--- src/rtl/decode_stage_if.sv ---
// Decode-stage bundle: fetch inputs, hazard controls, register-file
// read/writeback ports, IF/ID visibility and ID/EX outputs.
interface decode_stage_if #(
  parameter int word_size     = 32,
  parameter int address_width = 5
);
  logic [word_size-1:0]     instr_f;
  logic [word_size-1:0]     pc_f;
  logic [word_size-1:0]     pcplus4_f;
  logic                     valid_f;

  logic                     stall_d;
  logic                     flush_d;
  logic                     flush_e;

  logic [address_width-1:0] rs1_d;
  logic [address_width-1:0] rs2_d;
  logic [word_size-1:0]     rd_data1;
  logic [word_size-1:0]     rd_data2;

  logic                     we_w;
  logic [address_width-1:0] rd_w;
  logic [word_size-1:0]     result_w;

  logic [word_size-1:0]     instr_d;
  logic [word_size-1:0]     pc_d;
  logic [word_size-1:0]     pcplus4_d;
  logic                     valid_d;

  logic [word_size-1:0]     rd1_e;
  logic [word_size-1:0]     rd2_e;
  logic [word_size-1:0]     imm_e;
  logic [word_size-1:0]     pc_e;
  logic [word_size-1:0]     pcplus4_e;
  logic [address_width-1:0] rs1_e;
  logic [address_width-1:0] rs2_e;
  logic [address_width-1:0] rd_e;
  logic [6:0]               opcode_e;
  logic [2:0]               funct3_e;
  logic                     funct7b5_e;
  logic                     valid_e;

  modport master (
    output instr_f,
    output pc_f,
    output pcplus4_f,
    output valid_f,
    output stall_d,
    output flush_d,
    output flush_e,
    input  rs1_d,
    input  rs2_d,
    output rd_data1,
    output rd_data2,
    output we_w,
    output rd_w,
    output result_w,
    input  instr_d,
    input  pc_d,
    input  pcplus4_d,
    input  valid_d,
    input  rd1_e,
    input  rd2_e,
    input  imm_e,
    input  pc_e,
    input  pcplus4_e,
    input  rs1_e,
    input  rs2_e,
    input  rd_e,
    input  opcode_e,
    input  funct3_e,
    input  funct7b5_e,
    input  valid_e
  );

  modport slave (
    input  instr_f,
    input  pc_f,
    input  pcplus4_f,
    input  valid_f,
    input  stall_d,
    input  flush_d,
    input  flush_e,
    output rs1_d,
    output rs2_d,
    input  rd_data1,
    input  rd_data2,
    input  we_w,
    input  rd_w,
    input  result_w,
    output instr_d,
    output pc_d,
    output pcplus4_d,
    output valid_d,
    output rd1_e,
    output rd2_e,
    output imm_e,
    output pc_e,
    output pcplus4_e,
    output rs1_e,
    output rs2_e,
    output rd_e,
    output opcode_e,
    output funct3_e,
    output funct7b5_e,
    output valid_e
  );
endinterface

--- src/rtl/decode_stage.sv ---
// RV32 decode stage: IF/ID register, writeback bypass, immediate
// generation and ID/EX register.
module decode_stage #(
  parameter int word_size     = 32,
  parameter int address_width = 5
) (
  input  logic         clk,
  input  logic         reset,
  decode_stage_if.slave bus
);
  localparam logic [word_size-1:0] NOP = word_size'(32'h0000_0013);

  logic [word_size-1:0]     r_instr_d;
  logic [word_size-1:0]     r_pc_d;
  logic [word_size-1:0]     r_pcplus4_d;
  logic                     r_valid_d;

  logic [word_size-1:0]     r_rd1_e;
  logic [word_size-1:0]     r_rd2_e;
  logic [word_size-1:0]     r_imm_e;
  logic [word_size-1:0]     r_pc_e;
  logic [word_size-1:0]     r_pcplus4_e;
  logic [address_width-1:0] r_rs1_e;
  logic [address_width-1:0] r_rs2_e;
  logic [address_width-1:0] r_rd_e;
  logic [6:0]               r_opcode_e;
  logic [2:0]               r_funct3_e;
  logic                     r_funct7b5_e;
  logic                     r_valid_e;

  logic [address_width-1:0] w_rs1;
  logic [address_width-1:0] w_rs2;
  logic [address_width-1:0] w_rd;
  logic [6:0]               w_opcode;
  logic [2:0]               w_funct3;
  logic                     w_funct7b5;
  logic [word_size-1:0]     w_op1;
  logic [word_size-1:0]     w_op2;
  logic [word_size-1:0]     w_imm;
  logic                     w_is_i;
  logic                     w_is_s;
  logic                     w_is_b;
  logic                     w_is_u;
  logic                     w_is_j;

  always_ff @(posedge clk) begin
    if (reset) begin
      r_instr_d   <= NOP;
      r_pc_d      <= '0;
      r_pcplus4_d <= '0;
      r_valid_d   <= 1'b0;
    end else if (bus.flush_d) begin
      r_instr_d   <= NOP;
      r_pc_d      <= '0;
      r_pcplus4_d <= '0;
      r_valid_d   <= 1'b0;
    end else if (!bus.stall_d) begin
      r_instr_d   <= bus.instr_f;
      r_pc_d      <= bus.pc_f;
      r_pcplus4_d <= bus.pcplus4_f;
      r_valid_d   <= bus.valid_f;
    end
  end

  assign w_rs1      = address_width'(r_instr_d[19:15]);
  assign w_rs2      = address_width'(r_instr_d[24:20]);
  assign w_rd       = address_width'(r_instr_d[11:7]);
  assign w_opcode   = r_instr_d[6:0];
  assign w_funct3   = r_instr_d[14:12];
  assign w_funct7b5 = r_instr_d[30];

  // x0 reads as zero even if writeback targets it or the file returns junk
  always_comb begin
    w_op1 = bus.rd_data1;
    if (w_rs1 == '0) begin
      w_op1 = '0;
    end else if (bus.we_w && (bus.rd_w == w_rs1)) begin
      w_op1 = bus.result_w;
    end
  end

  always_comb begin
    w_op2 = bus.rd_data2;
    if (w_rs2 == '0) begin
      w_op2 = '0;
    end else if (bus.we_w && (bus.rd_w == w_rs2)) begin
      w_op2 = bus.result_w;
    end
  end

  assign w_is_i = (w_opcode == 7'b0000011) ||
                  (w_opcode == 7'b0010011) ||
                  (w_opcode == 7'b1100111);
  assign w_is_s = (w_opcode == 7'b0100011);
  assign w_is_b = (w_opcode == 7'b1100011);
  assign w_is_u = (w_opcode == 7'b0110111) ||
                  (w_opcode == 7'b0010111);
  assign w_is_j = (w_opcode == 7'b1101111);

  always_comb begin
    w_imm = '0;
    unique case (1'b1)
      w_is_i: w_imm = word_size'($signed(
                r_instr_d[31:20]));
      w_is_s: w_imm = word_size'($signed({
                r_instr_d[31:25],
                r_instr_d[11:7]}));
      w_is_b: w_imm = word_size'($signed({
                r_instr_d[31],
                r_instr_d[7],
                r_instr_d[30:25],
                r_instr_d[11:8],
                1'b0}));
      w_is_u: w_imm = word_size'($signed({
                r_instr_d[31:12],
                12'b0}));
      w_is_j: w_imm = word_size'($signed({
                r_instr_d[31],
                r_instr_d[19:12],
                r_instr_d[20],
                r_instr_d[30:21],
                1'b0}));
      default: w_imm = '0;
    endcase
  end

  // stall_d never gates this register; the hazard unit pairs it with flush_e
  always_ff @(posedge clk) begin
    if (reset || bus.flush_e) begin
      r_rd1_e      <= '0;
      r_rd2_e      <= '0;
      r_imm_e      <= '0;
      r_pc_e       <= '0;
      r_pcplus4_e  <= '0;
      r_rs1_e      <= '0;
      r_rs2_e      <= '0;
      r_rd_e       <= '0;
      r_opcode_e   <= '0;
      r_funct3_e   <= '0;
      r_funct7b5_e <= 1'b0;
      r_valid_e    <= 1'b0;
    end else begin
      r_rd1_e      <= w_op1;
      r_rd2_e      <= w_op2;
      r_imm_e      <= w_imm;
      r_pc_e       <= r_pc_d;
      r_pcplus4_e  <= r_pcplus4_d;
      r_rs1_e      <= w_rs1;
      r_rs2_e      <= w_rs2;
      r_rd_e       <= w_rd;
      r_opcode_e   <= w_opcode;
      r_funct3_e   <= w_funct3;
      r_funct7b5_e <= w_funct7b5;
      r_valid_e    <= r_valid_d;
    end
  end

  assign bus.rs1_d      = w_rs1;
  assign bus.rs2_d      = w_rs2;
  assign bus.instr_d    = r_instr_d;
  assign bus.pc_d       = r_pc_d;
  assign bus.pcplus4_d  = r_pcplus4_d;
  assign bus.valid_d    = r_valid_d;
  assign bus.rd1_e      = r_rd1_e;
  assign bus.rd2_e      = r_rd2_e;
  assign bus.imm_e      = r_imm_e;
  assign bus.pc_e       = r_pc_e;
  assign bus.pcplus4_e  = r_pcplus4_e;
  assign bus.rs1_e      = r_rs1_e;
  assign bus.rs2_e      = r_rs2_e;
  assign bus.rd_e       = r_rd_e;
  assign bus.opcode_e   = r_opcode_e;
  assign bus.funct3_e   = r_funct3_e;
  assign bus.funct7b5_e = r_funct7b5_e;
  assign bus.valid_e    = r_valid_e;
endmodule

--- src/flat_wrapper.sv ---
// flat-port wrapper written by rule: the top's interface ports become plain ports
module decode_stage_flat 
#(
  parameter int word_size     = 32,
  parameter int address_width = 5
)
  (clk, reset, bus_instr_f, bus_pc_f, bus_pcplus4_f, bus_valid_f, bus_stall_d, bus_flush_d, bus_flush_e, bus_rs1_d, bus_rs2_d, bus_rd_data1, bus_rd_data2, bus_we_w, bus_rd_w, bus_result_w, bus_instr_d, bus_pc_d, bus_pcplus4_d, bus_valid_d, bus_rd1_e, bus_rd2_e, bus_imm_e, bus_pc_e, bus_pcplus4_e, bus_rs1_e, bus_rs2_e, bus_rd_e, bus_opcode_e, bus_funct3_e, bus_funct7b5_e, bus_valid_e);
  decode_stage_if #(.word_size(word_size), .address_width(address_width)) bus_i ();
  input  logic clk;
  input  logic reset;
  input wire logic [$bits(bus_i.instr_f)-1:0] bus_instr_f;
  input wire logic [$bits(bus_i.pc_f)-1:0] bus_pc_f;
  input wire logic [$bits(bus_i.pcplus4_f)-1:0] bus_pcplus4_f;
  input wire logic [$bits(bus_i.valid_f)-1:0] bus_valid_f;
  input wire logic [$bits(bus_i.stall_d)-1:0] bus_stall_d;
  input wire logic [$bits(bus_i.flush_d)-1:0] bus_flush_d;
  input wire logic [$bits(bus_i.flush_e)-1:0] bus_flush_e;
  output wire logic [$bits(bus_i.rs1_d)-1:0] bus_rs1_d;
  output wire logic [$bits(bus_i.rs2_d)-1:0] bus_rs2_d;
  input wire logic [$bits(bus_i.rd_data1)-1:0] bus_rd_data1;
  input wire logic [$bits(bus_i.rd_data2)-1:0] bus_rd_data2;
  input wire logic [$bits(bus_i.we_w)-1:0] bus_we_w;
  input wire logic [$bits(bus_i.rd_w)-1:0] bus_rd_w;
  input wire logic [$bits(bus_i.result_w)-1:0] bus_result_w;
  output wire logic [$bits(bus_i.instr_d)-1:0] bus_instr_d;
  output wire logic [$bits(bus_i.pc_d)-1:0] bus_pc_d;
  output wire logic [$bits(bus_i.pcplus4_d)-1:0] bus_pcplus4_d;
  output wire logic [$bits(bus_i.valid_d)-1:0] bus_valid_d;
  output wire logic [$bits(bus_i.rd1_e)-1:0] bus_rd1_e;
  output wire logic [$bits(bus_i.rd2_e)-1:0] bus_rd2_e;
  output wire logic [$bits(bus_i.imm_e)-1:0] bus_imm_e;
  output wire logic [$bits(bus_i.pc_e)-1:0] bus_pc_e;
  output wire logic [$bits(bus_i.pcplus4_e)-1:0] bus_pcplus4_e;
  output wire logic [$bits(bus_i.rs1_e)-1:0] bus_rs1_e;
  output wire logic [$bits(bus_i.rs2_e)-1:0] bus_rs2_e;
  output wire logic [$bits(bus_i.rd_e)-1:0] bus_rd_e;
  output wire logic [$bits(bus_i.opcode_e)-1:0] bus_opcode_e;
  output wire logic [$bits(bus_i.funct3_e)-1:0] bus_funct3_e;
  output wire logic [$bits(bus_i.funct7b5_e)-1:0] bus_funct7b5_e;
  output wire logic [$bits(bus_i.valid_e)-1:0] bus_valid_e;
  assign bus_i.instr_f = bus_instr_f;
  assign bus_i.pc_f = bus_pc_f;
  assign bus_i.pcplus4_f = bus_pcplus4_f;
  assign bus_i.valid_f = bus_valid_f;
  assign bus_i.stall_d = bus_stall_d;
  assign bus_i.flush_d = bus_flush_d;
  assign bus_i.flush_e = bus_flush_e;
  assign bus_rs1_d = bus_i.rs1_d;
  assign bus_rs2_d = bus_i.rs2_d;
  assign bus_i.rd_data1 = bus_rd_data1;
  assign bus_i.rd_data2 = bus_rd_data2;
  assign bus_i.we_w = bus_we_w;
  assign bus_i.rd_w = bus_rd_w;
  assign bus_i.result_w = bus_result_w;
  assign bus_instr_d = bus_i.instr_d;
  assign bus_pc_d = bus_i.pc_d;
  assign bus_pcplus4_d = bus_i.pcplus4_d;
  assign bus_valid_d = bus_i.valid_d;
  assign bus_rd1_e = bus_i.rd1_e;
  assign bus_rd2_e = bus_i.rd2_e;
  assign bus_imm_e = bus_i.imm_e;
  assign bus_pc_e = bus_i.pc_e;
  assign bus_pcplus4_e = bus_i.pcplus4_e;
  assign bus_rs1_e = bus_i.rs1_e;
  assign bus_rs2_e = bus_i.rs2_e;
  assign bus_rd_e = bus_i.rd_e;
  assign bus_opcode_e = bus_i.opcode_e;
  assign bus_funct3_e = bus_i.funct3_e;
  assign bus_funct7b5_e = bus_i.funct7b5_e;
  assign bus_valid_e = bus_i.valid_e;
  decode_stage #(.word_size(word_size), .address_width(address_width)) u_core (.clk(clk), .reset(reset), .bus(bus_i));
endmodule
--- config.mk ---
export PLATFORM = ihp-sg13g2
export DESIGN_NAME = decode_stage_flat
export DESIGN_NICKNAME = d
export VERILOG_FILES = /design/src/rtl/decode_stage_if.sv /design/src/rtl/decode_stage.sv /design/src/flat_wrapper.sv
export SDC_FILE = /design/constraint.sdc
export NUM_CORES = 1
export LEC_CHECK = 0
export ABC_AREA = 1
export BUFFER_PORTS_ARGS = -buffer_cell sg13g2_buf_4
export CORE_ASPECT_RATIO = 1.2
export CORE_MARGIN = 20
export CORE_UTILIZATION = 50
export CTS_BUF_LIST = sg13g2_buf_4 sg13g2_buf_8
export DETAILED_ROUTE_END_ITERATION = 8
export GPL_TIMING_DRIVEN = 0
export PLACE_DENSITY = 0.93
export SLEW_MARGIN = 20
export SYNTH_ARGS = -nofsm -noshare
export SYNTH_HDL_FRONTEND = slang
export SYNTH_SLANG_ARGS = --single-unit
--- constraint.sdc ---
create_clock -name clk -period 1.05 [get_ports clk]
set_input_delay 0.21 -clock clk [delete_from_list [all_inputs] [get_ports clk]]
set_output_delay 0.21 -clock clk [all_outputs]
set_load 0.03 [all_outputs]
After elaboration in Yosys (flattened, before gate mapping)
Cells that the tools add are included.
W data, S select, Z words.
{"block": "classes", "eq_ne": 10, "muxes": 3, "reduce_logical": 11}
{"operator": "$pmux W32 S5", "count": 1}
{"operator": "$mux W32", "count": 2}
{"operator": "$eq A7 B7 Y1 const B", "count": 3}
{"operator": "$eq A7 B5 Y1 const B", "count": 2}
{"operator": "$eq A7 B6 Y1 const B", "count": 2}
{"operator": "$eq A5 B5 Y1", "count": 2}
{"operator": "$logic_not A5 Y1", "count": 2}
{"operator": "$eq A7 B2 Y1 const B", "count": 1}
{"operator": "$reduce_or A2 Y1", "count": 3}
{"operator": "$logic_or A1 B1 Y1", "count": 4}
{"operator": "$logic_and A1 B1 Y1", "count": 2}
{"block": "totals", "out_inout_bits": 294, "register_bits": 284, "word_cells": 40}

Depth between registers and ports, before layout
Gate-level depths: netlist of the first run.
{"block": "logic_depth", "depth_word": 4, "depth_mapped": 10, "mapped_depth_nobuf": 8}

Worst setup path after synthesis of the first run
OpenSTA, ideal clock, no wires.
{"block": "synth_timing", "kind": "reg2reg", "start": "register u_core.r_instr_d[1], in the netlist u_core.bus.instr_d[1]", "end": "register u_core.r_imm_e[26], in the netlist u_core.bus.imm_e[26]", "stages_incl_launch_ff": 10, "n_path_buf": 2, "required_ns": 0.929, "period_less_slack_ns": 1.083, "setup_ns": 0.121, "setup_slack_ns": -0.033, "t_arrival_ns": 0.962, "cell_sequence": "dfrbpq_1 > nand2_2 > nor3_2 > and2_1 > nor2b_2 > nand2_2 > nand2_2 > buf_8 > buf_16 > a21oi_2"}
{"block": "synth_via", "elab_chain_cells": 4, "elab_cells_between_ends": 12, "cone_classes": "8 x eq/ne; 1 x mux; 3 x reduce/logical"}
{"element": "start, declared", "line_no": "decode_stage.sv:13", "source": "logic [word_size-1:0] r_instr_d;"}
{"element": "start signal, assigned", "line_no": "decode_stage.sv:58", "source": "r_instr_d <= bus.instr_f;"}
{"element": "$eq A7 B2 Y1 or $eq A7 B5 Y1 (tied branches)", "line_no": "decode_stage.sv:91, decode_stage.sv:92"}
{"element": "$logic_or A1 B1 Y1", "line_no": "decode_stage.sv:91", "source": "assign w_is_i = (w_opcode == 7'b0000011) ||"}
{"element": "$logic_or A1 B1 Y1", "line_no": "decode_stage.sv:92", "source": "(w_opcode == 7'b0010011) ||"}
{"element": "$pmux W32 S5 *", "line_no": "decode_stage.sv:102", "source": "unique case (1'b1)"}
{"element": "end signal, assigned", "line_no": "decode_stage.sv:145", "source": "r_imm_e <= w_imm;"}
{"element": "end, declared", "line_no": "decode_stage.sv:20", "source": "logic [word_size-1:0] r_imm_e;"}
Every way passes the cells marked *; elsewhere a longest branch is shown, timed or not.
A chain may end at the register's enable or synchronous reset.

Final worst setup path of the first run
{"block": "layout_timing", "start": "register u_core.r_instr_d[22], in the netlist u_core.bus.instr_d[22]", "end": "register u_core.r_rd2_e[3], in the netlist u_core.bus.rd2_e[3]"}
{"block": "layout_via", "elab_chain_cells": 3, "elab_cells_between_ends": 5, "cone_classes": "1 x eq/ne; 1 x mux; 3 x reduce/logical"}
{"element": "$eq A5 B5 Y1", "line_no": "decode_stage.sv:86", "source": "end else if (bus.we_w && (bus.rd_w == w_rs2)) begin"}
{"element": "$logic_and A1 B1 Y1", "line_no": "decode_stage.sv:86"}
{"element": "$mux W32", "line_no": "decode_stage.sv:86"}
{"element": "end signal, assigned", "line_no": "decode_stage.sv:144", "source": "r_rd2_e <= w_op2;"}
{"element": "end, declared", "line_no": "decode_stage.sv:19", "source": "logic [word_size-1:0] r_rd2_e;"}
Parallel ways exist; a longest one is shown, timed or not.

==> results.cfg, run 1 <==
[power]
p_clk_share_pct = 26.2
power_frac_comb_pct = 12.0
power.density_mw_per_mm2 = 692
p_seq_share_pct = 61.8
switchingPower_mw = 4.67
internal_power_mw = 19.8
vdd_drop_max_v = 0.0110
p_sw_share_pct = 19.1
p_leak_nw = 778

[clock_tree]
path_clk_slew_ns = 0.04
root_buffer = buf_8
numCtsBuffers = 45
cts.htree.levels = 3
clock_latency_ns = 0.30
cts_tree = done
cts_buffer_depth = 3
cts_sinks = 284

[synthesis]
yosys.area_share.simple_pct = 14.5
yosys.area_share.xor_xnor_pct = 0.414
ys_warn_count = 1
avgSynthCellArea_um2 = 18.6
synth_comb_area_leader = simple AND/OR/NAND/NOR gates
ys_seq_area_share_pct = 66.1
ys_types = 28
synthCells = 1131
syn_area_mm2 = 0.0210
synthMuxAreaShare_pct = 0
ys_seq_elements = 284
synth_compound_area_share_pct = 11.3

[placement]
dp_hpwl_um = 56600
port-buffer-count = 496
gp_congestion = 0.653
place_ws_ns = -0.522
place_area_mm2 = 0.0308

[timing]
setup-tns-final_ns = -11.55
setup_slack_ns = -0.222
fin_crit_ns = 1.27
setup-violations-final = 96
worst_pin_slew_ns = 0.258
drv_fanout = 0
min_period_over_period_pct = 121
final_hold_viol_count = 0
relSlewSlack_pct = 89.7
max_freq_mhz = 786
fin_worst_skew_ns = 0.0188
report.final.slew_viol_count = 0
rsz0062_at_grt = yes

[routing]
drt-total-wl_um = 87500
vias_per_cell = 6.16
ant_nets = 0
route.detailed.drc = 0
drt_iter0_drc = 1442
wl_per_cell_um = 41.6
num_vias = 13000
dr.pass1.iters = 5

[layout]
layout-drive-gt1-share_pct = 42.2
fin_util_pct = 86.6
final_cell_area_mm2 = 0.0354
final_cell_mix = buf_4 (497), tiehi (284), dfrbpq_1 (266)
area_growth_syn_to_layout_pct = 68.4
fin_nets = 2305
n_antenna_cell = 0
fillers = 1064
final_common_cell = buf_4

[outcome]
status = complete, but fails checks
violations = negative setup slack

[critical_path]
start_kind = flip-flop
r2r_cells = 11
cp_data_required_time_ns = 1.23
crit_path_top_delay_cell = dfrbpq_2
max_stage_delay_ns = 0.19
crit_chain = buf_8 > xor2_1 > nor3_2 > buf_8 > buf_16 > buf_16 > buf_16 > buf_16 > nand3_1 > nand2_1 > nor2_1
crit_top_cell = buf_16
r2r-start = u_core.bus.instr_d[22]
path_max_fanout = 8
crit_path_end_kind = flip-flop
worstReg2RegEnd = u_core.bus.rd2_e[3]
path_class = flip-flop to flip-flop
worstPathArrival_ns = 1.45
r2r_setup_slack_ns = -0.22
path_buf_inv = 6
cp_top_family = buffers and inverters

[hold_path]
min_path_type = primary input to flip-flop
hold_path_depth = 3
min_from = bus_rd_data2[1]
holdPathEnd = u_core.bus.rd2_e[1]

[global_route]
grt_pass1_vias = 11800
grt.overflow.total = 0
grt_max_degree = 11
antenna_found_initial = 1
track_usage_pct = 17.2
grt_pass1_wl_um = 110000

[floorplanning]
initial_utilization_pct = 51.4
nWellTaps = 0
die_w_um = 227
num_rows = 58
die_y_um = 265
ios = 498
core_area_mm2 = 0.0409
dieArea_mm2 = 0.0602

[job]
maxCapViolations = 0
-- worst max-delay path by stage --
stage,startpoint,to,cells after the start
after floorplan,u_core.bus.instr_d[20],u_core.bus.rd2_e[23],7
after global placement,reset,u_core.bus.rs2_e[4],6
after detailed placement,u_core.bus.instr_d[22],u_core.bus.rd2_e[19],10
after CTS,u_core.bus.instr_d[0],u_core.bus.imm_e[29],9
after global routing,u_core.bus.instr_d[24],u_core.bus.rd2_e[29],10
final,u_core.bus.instr_d[22],u_core.bus.rd2_e[3],11
-- registers in the layout, summed over array words and instances (netlist names) --
signal	cells
u_core.bus.pcplus4_e	32
u_core.bus.pc_e	32
u_core.bus.pcplus4_d	32
u_core.bus.opcode_e	7
u_core.bus.rs2_e	5
u_core.bus.funct3_e	3
u_core.bus.rd2_e	32
u_core.bus.rd_e	5
u_core.bus.funct7b5_e	1
u_core.bus.instr_d	32
u_core.bus.valid_e	1
u_core.bus.rs1_e	5
u_core.bus.imm_e	32
u_core.bus.valid_d	1
u_core.bus.pc_d	32
u_core.bus.rd1_e	32
-- layer usage --
metal	track usage [%]	part of all wire, %	routed length [um]	vias to the layer above
Metal2	44.4	47	41000	6290
Metal3	23.9	39	34300	1140
Metal1	-	-	-	5506
Metal5	0	0.18	156	-
Metal4	3.07	14	12000	24
-- per-stage QoR --
step	instances	total power [mW]	hold slack (ns)
4_1_cts	2081	23.9	0.0500
6_report	2104	24.5	0.0637
2_1_floorplan	1414	16.2	0.308
5_1_grt	2104	25.0	0.0428
3_3_place_gp	1910	17.2	0.276
3_5_place_dp	1979	17.4	0.286
-- cells by family (layout without fill, tap and decap cells) --
group,count (synthesis),count (layout)
simple gates,365,365
flops,284,284
compound gates,252,252
buf+inv,223,913
xor+xnor,6,6
other cells,1,284
-- area by class of cell --
class                   instances  area, um^2  area share, %
clock inverters                 1        10.9         0.0307
plain buffers                  80        1210           3.41
multi-input cells             623        6190           17.5
clock buffers                  49        1160           3.26
inverters                     134         787           2.22
repair buffers                649       10100           28.5
flip-flops and latches        284       13900           39.3
tie cells                     284        2060           5.82
-- what timing repair did --
| item | 4_1_cts | 5_1_grt |
|---|---|---|
| hold buffers | 0 | 0 |
| pin swaps | 71 | 71 |
| gates resized for setup | 241 | 163 |
| setup buffers | 57 | 34 |
| setup endpoints to repair | 212 | 125 |
| cloned | 0 | 0 |
-- cell usage after synthesis (all sizes together) --
cell type  number  area (um^2)
a21oi         148         1430
a22oi           4         43.4
and2            2         18.1
and3            5         63.5
buf            89          855
dfrbpq        284        13900
inv           134          749
nand2          69          526
nand3          38          345
nand4           3         32.7
nor2          139         1030
nor2b          70          642
nor3           38          367
nor4            1         21.8
o21ai         100          907
tiehi           1         7.26
xor2            6         87.1
-- power by group through the flow --
| stage | sequential [mW] | clock (mW) | combinational, mW |
|---|---|---|---|
| CTS | 15.1 | 6.25 | 2.56 |
| global route | 15.1 | 6.73 | 3.07 |
| detailed placement | 15.3 | 0 | 2.09 |
| global placement | 15.3 | 0 | 1.96 |
| finish | 15.1 | 6.43 | 2.95 |
| floorplan | 15.5 | 0 | 0.686 |
-- worst reg2reg max path: stages, from the launching register on --
cell and delay [ns]:
dfrbpq_2 0.19, buf_8 0.08, xor2_1 0.11, nor3_2 0.11, buf_8 0.12, buf_16 0.09
buf_16 0.07, buf_16 0.07, buf_16 0.07, nand3_1 0.12, nand2_1 0.08, nor2_1 0.05
Note: power is estimated with default switching activity, not from simulation.
==> run 2: changes to the inputs <==
--- a/config.mk
+++ b/config.mk
@@ -7,7 +7,6 @@
 export LEC_CHECK = 0
 export ABC_AREA = 1
 export BUFFER_PORTS_ARGS = -buffer_cell sg13g2_buf_4
-export CORE_ASPECT_RATIO = 1.2
 export CORE_MARGIN = 20
 export CORE_UTILIZATION = 50
 export CTS_BUF_LIST = sg13g2_buf_4 sg13g2_buf_8
==> run 2 against run 1 <==
Against the previous run:
- total power grew 0.41%
- via count shrank 0.12%
- sequential power is essentially flat
- routed wire length grew 5.6%
- core utilization shrank 1.4 points
- sequential share of layout area grew 0.53 points
- critical path depth is 2 lower
- flip-flop and latch count stayed put
- cell count decreased by 1.2%
- clock skew shrank 0.0022 ns
- clock power rose by 2%
- the flow still finishes with violations (negative setup slack)
==> results.cfg, run 2 (synthesis results as in run 1) <==
[timing]
setup-violations-final = 91
setup_slack_ns = -0.295
fin_crit_ns = 1.34
final_hold_viol_count = 0
holdWs_ns = 0.0633
relSlewSlack_pct = 88.5
rsz0062_at_grt = yes
setup-tns-final_ns = -14.16
fin_worst_skew_ns = 0.0166
min_period_over_period_pct = 128
worst_pin_slew_ns = 0.289
drv_fanout = 0
max_freq_mhz = 744
report.final.slew_viol_count = 0

[routing]
vias_per_cell = 6.23
wl_per_cell_um = 44.4
route.detailed.drc = 0
ant_nets = 0
wl_metal4_um = 14500
drt-total-wl_um = 92400
wl_metal2_um = 42300
num_vias = 12900
drt_iter0_drc = 1459
dr.pass1.iters = 6
wl_metal3_um = 35500

[layout]
area_growth_syn_to_layout_pct = 66.2
fin_util_pct = 85.1
final_common_cell = buf_4
fin_nets = 2280
final_cells = 2079
n_antenna_cell = 0
ff_latch_area_mm2 = 0.0139
fillers = 1111
layout-drive-gt1-share_pct = 41.7
final_cell_mix = buf_4 (502), tiehi (284), dfrbpq_1 (267)
final_cell_area_mm2 = 0.0350
multi_input_area_mm2 = 0.00618

[floorplanning]
num_rows = 53
nWellTaps = 0
die_y_um = 245
ios = 498
initial_utilization_pct = 51.2
die_w_um = 245
core_area_mm2 = 0.0411
dieArea_mm2 = 0.0601

[hold_path]
min_path_type = primary input to flip-flop
holdPathEnd = u_core.bus.rd2_e[18]
min_from = bus_rd_data2[18]
hold_path_depth = 3

[global_route]
antenna_found_initial = 0
grt.overflow.total = 0
track_usage_pct = 18.4
grt_pass1_wl_um = 118000
grt_max_degree = 9
grt_pass1_vias = 12200

[power]
power.density_mw_per_mm2 = 704
total_power_mw = 24.6
p_leak_nw = 806
vdd_drop_max_v = 0.0177

[clock_tree]
clock_latency_ns = 0.30
numCtsBuffers = 45
cts.htree.levels = 3
path_clk_slew_ns = 0.05
holdBufCountCts = 0
root_buffer = buf_8
cts_sinks = 284
cts_buffer_depth = 3
cts_tree = done

[critical_path]
worstPathArrival_ns = 1.53
r2r_cells = 9
cp_data_required_time_ns = 1.24
start_kind = flip-flop
crit_path_end_kind = flip-flop
path_max_fanout = 8
path_class = flip-flop to flip-flop
worstReg2RegEnd = u_core.bus.rd2_e[17]
r2r_setup_slack_ns = -0.29
r2r-start = u_core.bus.instr_d[20]

[outcome]
status = complete, but fails checks
violations = negative setup slack

[placement]
dp_hpwl_um = 57800
port-buffer-count = 496
place_area_mm2 = 0.0308
dp_cells = 1980
place_ws_ns = -0.592
gp_congestion = 0.655

[job]
maxCapViolations = 0
[run 2: cell types whose count changed in the layout (fill, tap and decap cells not counted), moves of 4 or more]
cell     change
buf_2       -15
a21oi_1      +7
a21oi_2      -7
buf_16       -7
buf_1        -6
buf_4        +5
nor2_1       -4
nor2_2       +4
[run 2: per-layer routing]
metal	up-vias	global-route usage, %	part of all wire (%)
Metal1	5457	-	-
Metal2	6261	45.2	46
Metal3	1201	25.3	38
Metal4	25	5.80	16
Metal5	-	0	0.13
[run 2: cell type report]
cell class / instances / area share [%]
Tie cell: 284 / 5.90
Inverter: 134 / 2.27
Multi-Input combinational cell: 623 / 17.7
Clock inverter: 1 / 0.0311
Timing Repair Buffer: 621 / 27.5
Buffer: 83 / 3.47
Clock buffer: 49 / 3.31
Sequential cell: 284 / 39.9
[run 2: report_power, final]
group | internal (mW) | switching (mW)
Clock | 3.46 | 3.10
Combinational | 1.34 | 1.58
Sequential | 15.0 | 0.162
Total | 19.8 | 4.84
[run 2: what timing repair did]
item                                    4_1_cts  5_1_grt
setup buffers                                45       15
gates cloned                                  0        0
gates resized for setup                     239      142
hold endpoints to repair                      0        0
pin swaps                                    72       42
endpoints found under the setup margin      221      139
[run 2: worst max-delay path by stage]
stage	from	endpoint	slack [ns]
2_1_floorplan	u_core.bus.instr_d[20]	u_core.bus.rd2_e[23]	0.006
3_3_place_gp	reset	u_core.bus.funct3_e[1]	-0.35
3_5_place_dp	reset	u_core.bus.pc_e[30]	-0.59
4_1_cts	u_core.bus.instr_d[0]	u_core.bus.imm_e[20]	-0.13
5_1_grt	u_core.bus.instr_d[21]	u_core.bus.rd2_e[17]	-0.35
6_report	u_core.bus.instr_d[20]	u_core.bus.rd2_e[17]	-0.29
[run 2: critical path, stage by stage, from the launching register on]
cell and delay [ns]:
dfrbpq_2 0.21, xor2_1 0.15, nor4_2 0.15, buf_2 0.16, buf_16 0.11, buf_8 0.08, buf_8 0.08, nand3_1 0.15
nand2_1 0.10, nor2_2 0.04
==> run 3: changes to the inputs <==
--- a/config.mk
+++ b/config.mk
@@ -11,8 +11,8 @@
 export CORE_UTILIZATION = 50
 export CTS_BUF_LIST = sg13g2_buf_4 sg13g2_buf_8
 export DETAILED_ROUTE_END_ITERATION = 8
-export GPL_TIMING_DRIVEN = 0
 export PLACE_DENSITY = 0.93
+export SETUP_SLACK_MARGIN = 0.3
 export SLEW_MARGIN = 20
 export SYNTH_ARGS = -nofsm -noshare
 export SYNTH_HDL_FRONTEND = slang
==> run 3 against run 2 <==
Against the previous run:
- the run still ends with negative setup slack unresolved
- cell count up 5.6%
- clock skew rose by 0.0063 ns
- critical path depth unchanged
- worst setup slack better by 0.014 ns
- total power is 5.0% higher
- final area up 13%
- flip-flop and latch count is the same
- clock-buffer cell count unchanged
- global-route usage increased by 2.7 points
- critical path type unchanged
- largest cell class is now buffers
- largest power group unchanged
- highest routed layer unchanged
==> results.cfg, run 3 (synthesis results as in run 1) <==
[global_route]
grt_pass1_wl_um = 135000
track_usage_pct = 21.1
grtUsagemetal4_pct = 5.98
antenna_found_initial = 0
grt_max_degree = 9
grt.overflow.total = 0
grt_pass1_vias = 13300
metal2_usage_pct = 52.3
use_metal3_pct = 28.7
grt.busiest_layer = Metal2

[timing]
min_period_over_period_pct = 127
relSlewSlack_pct = 90.5
setup-tns-final_ns = -16.10
fin_crit_ns = 1.33
fin_worst_skew_ns = 0.0229
drv_fanout = 0
report.final.slew_viol_count = 0
rsz0062_at_grt = yes
max_freq_mhz = 752
worst_pin_slew_ns = 0.237
setup_slack_ns = -0.281
final_hold_viol_count = 0
setup-violations-final = 98

[critical_path]
path_buf_inv = 4
crit_chain = o21ai_1 > nor3_2 > nand2_2 > buf_8 > inv_8 > buf_16 > buf_16 > nor2_1 > nor3_2
crit_path_top_delay_cell = dfrbpq_2
cp_top_family = simple AND/OR/NAND/NOR gates
r2r_setup_slack_ns = -0.28
crit_path_end_kind = flip-flop
r2r_cells = 9
worstPathArrival_ns = 1.49
worstReg2RegEnd = u_core.bus.rd1_e[24]
r2r-start = u_core.bus.instr_d[16]
path_max_fanout = 8
cp_data_required_time_ns = 1.20
start_kind = flip-flop
path_class = flip-flop to flip-flop
max_stage_delay_ns = 0.24

[power]
power_frac_comb_pct = 14.1
total_power_mw = 25.9
internal_power_mw = 20.3
switchingPower_mw = 5.56
vdd_drop_max_v = 0.0214
p_leak_nw = 733
p_sw_share_pct = 21.5
p_clk_share_pct = 26.8
power.density_mw_per_mm2 = 653
p_seq_share_pct = 59.2

[layout]
area_growth_syn_to_layout_pct = 88.3
layout-drive-gt1-share_pct = 51.7
n_antenna_cell = 0
final_cell_mix = buf_8 (384), tiehi (284), dfrbpq_2 (246)
final_common_cell = buf_8
fin_nets = 2397

[hold_path]
min_from = bus_rd_data2[31]
hold_path_depth = 3
holdPathEnd = u_core.bus.rd2_e[31]
min_path_type = primary input to flip-flop

[floorplanning]
core_area_mm2 = 0.0411
die_w_um = 245
dieArea_mm2 = 0.0601
ios = 498
die_y_um = 245
nWellTaps = 0
initial_utilization_pct = 51.2
num_rows = 53

[routing]
vias_per_cell = 7.15
drt-total-wl_um = 121000
ant_nets = 0
dr.pass1.iters = 5
route.detailed.drc = 0
wl_per_cell_um = 54.9
drt_iter0_drc = 2425
num_vias = 15700

[clock_tree]
path_clk_slew_ns = 0.04
clock_latency_ns = 0.32
cts.htree.levels = 3
cts_sinks = 284
numCtsBuffers = 45
cts_tree = done
cts_buffer_depth = 3
root_buffer = buf_8

[placement]
port-buffer-count = 497
gp_congestion = 0.663
dp_hpwl_um = 56800

[outcome]
violations = negative setup slack
status = complete, but fails checks

[job]
maxCapViolations = 0
[run 3: worst max path at each step]
| stage | from | endpoint | depth (start not counted) | slack (ns) |
|---|---|---|---|---|
| after global routing | u_core.bus.instr_d[16] | u_core.bus.rd1_e[24] | 9 | -0.33 |
| after floorplan | u_core.bus.instr_d[22] | u_core.bus.rd2_e[13] | 8 | 0.03 |
| final | u_core.bus.instr_d[16] | u_core.bus.rd1_e[24] | 9 | -0.28 |
| after CTS | u_core.bus.instr_d[20] | u_core.bus.rd2_e[26] | 8 | -0.05 |
| after global placement | bus_rd_w[1] | u_core.bus.rd1_e[24] | 11 | -0.05 |
| after detailed placement | bus_rd_w[1] | u_core.bus.rd2_e[2] | 9 | -0.18 |
[run 3: through the flow]
stage	setup WS, ns	cells	cell area, um^2	hold WS, ns	util, %
finish	-0.281	2196	39600	0.0615	96.5
global route	-0.328	2196	39600	0.0303	96.5
CTS	-0.0546	2152	36900	0.0552	89.8
detailed placement	-0.180	1994	31500	0.280	76.6
global placement	-0.0515	1994	31500	0.278	76.6
floorplan	0.0335	1414	23500	0.294	-
[run 3: what timing repair did]
item | in CTS | in global routing
setup buffers | 108 | 44
pin swaps | 32 | 56
hold buffers | 0 | 0
gates resized for setup | 471 | 393
setup endpoints to repair | 403 | 505
[run 3: worst min-delay path, delay by kind of cell]
kind | cells | cell delay, ns
buffers and inverters | 1 | 0.06
AO/OA/AOI/OAI | 1 | 0.04
AND/OR/NAND/NOR | 1 | 0.03
[run 3: routing by layer]
| layer | vias up | wire, um | part of all wire [%] |
|---|---|---|---|
| Metal5 | - | 1500 | 1.2 |
| Metal4 | 146 | 25800 | 21 |
| Metal3 | 2173 | 43100 | 36 |
| Metal2 | 7682 | 50100 | 42 |
| Metal1 | 5702 | - | - |
[run 3: final cells by class]
class                      count  area (um^2)
clock buffer                  49         1160
sequential                   284        14400
fill                         519         1450
tie                          284         2060
inverter                     134          787
timing repair buffer         821        15100
clock inverter                 1         10.9
multi-input combinational    623         6160
[run 3: power groups by stage]
stage	sequential (mW)	combinational, mW	clock, mW
2_1_floorplan	15.5	0.783	0
3_3_place_gp	15.3	2.10	0
3_5_place_dp	15.3	2.18	0
4_1_cts	15.2	2.84	6.23
5_1_grt	15.3	3.70	7.00
6_report	15.3	3.64	6.92
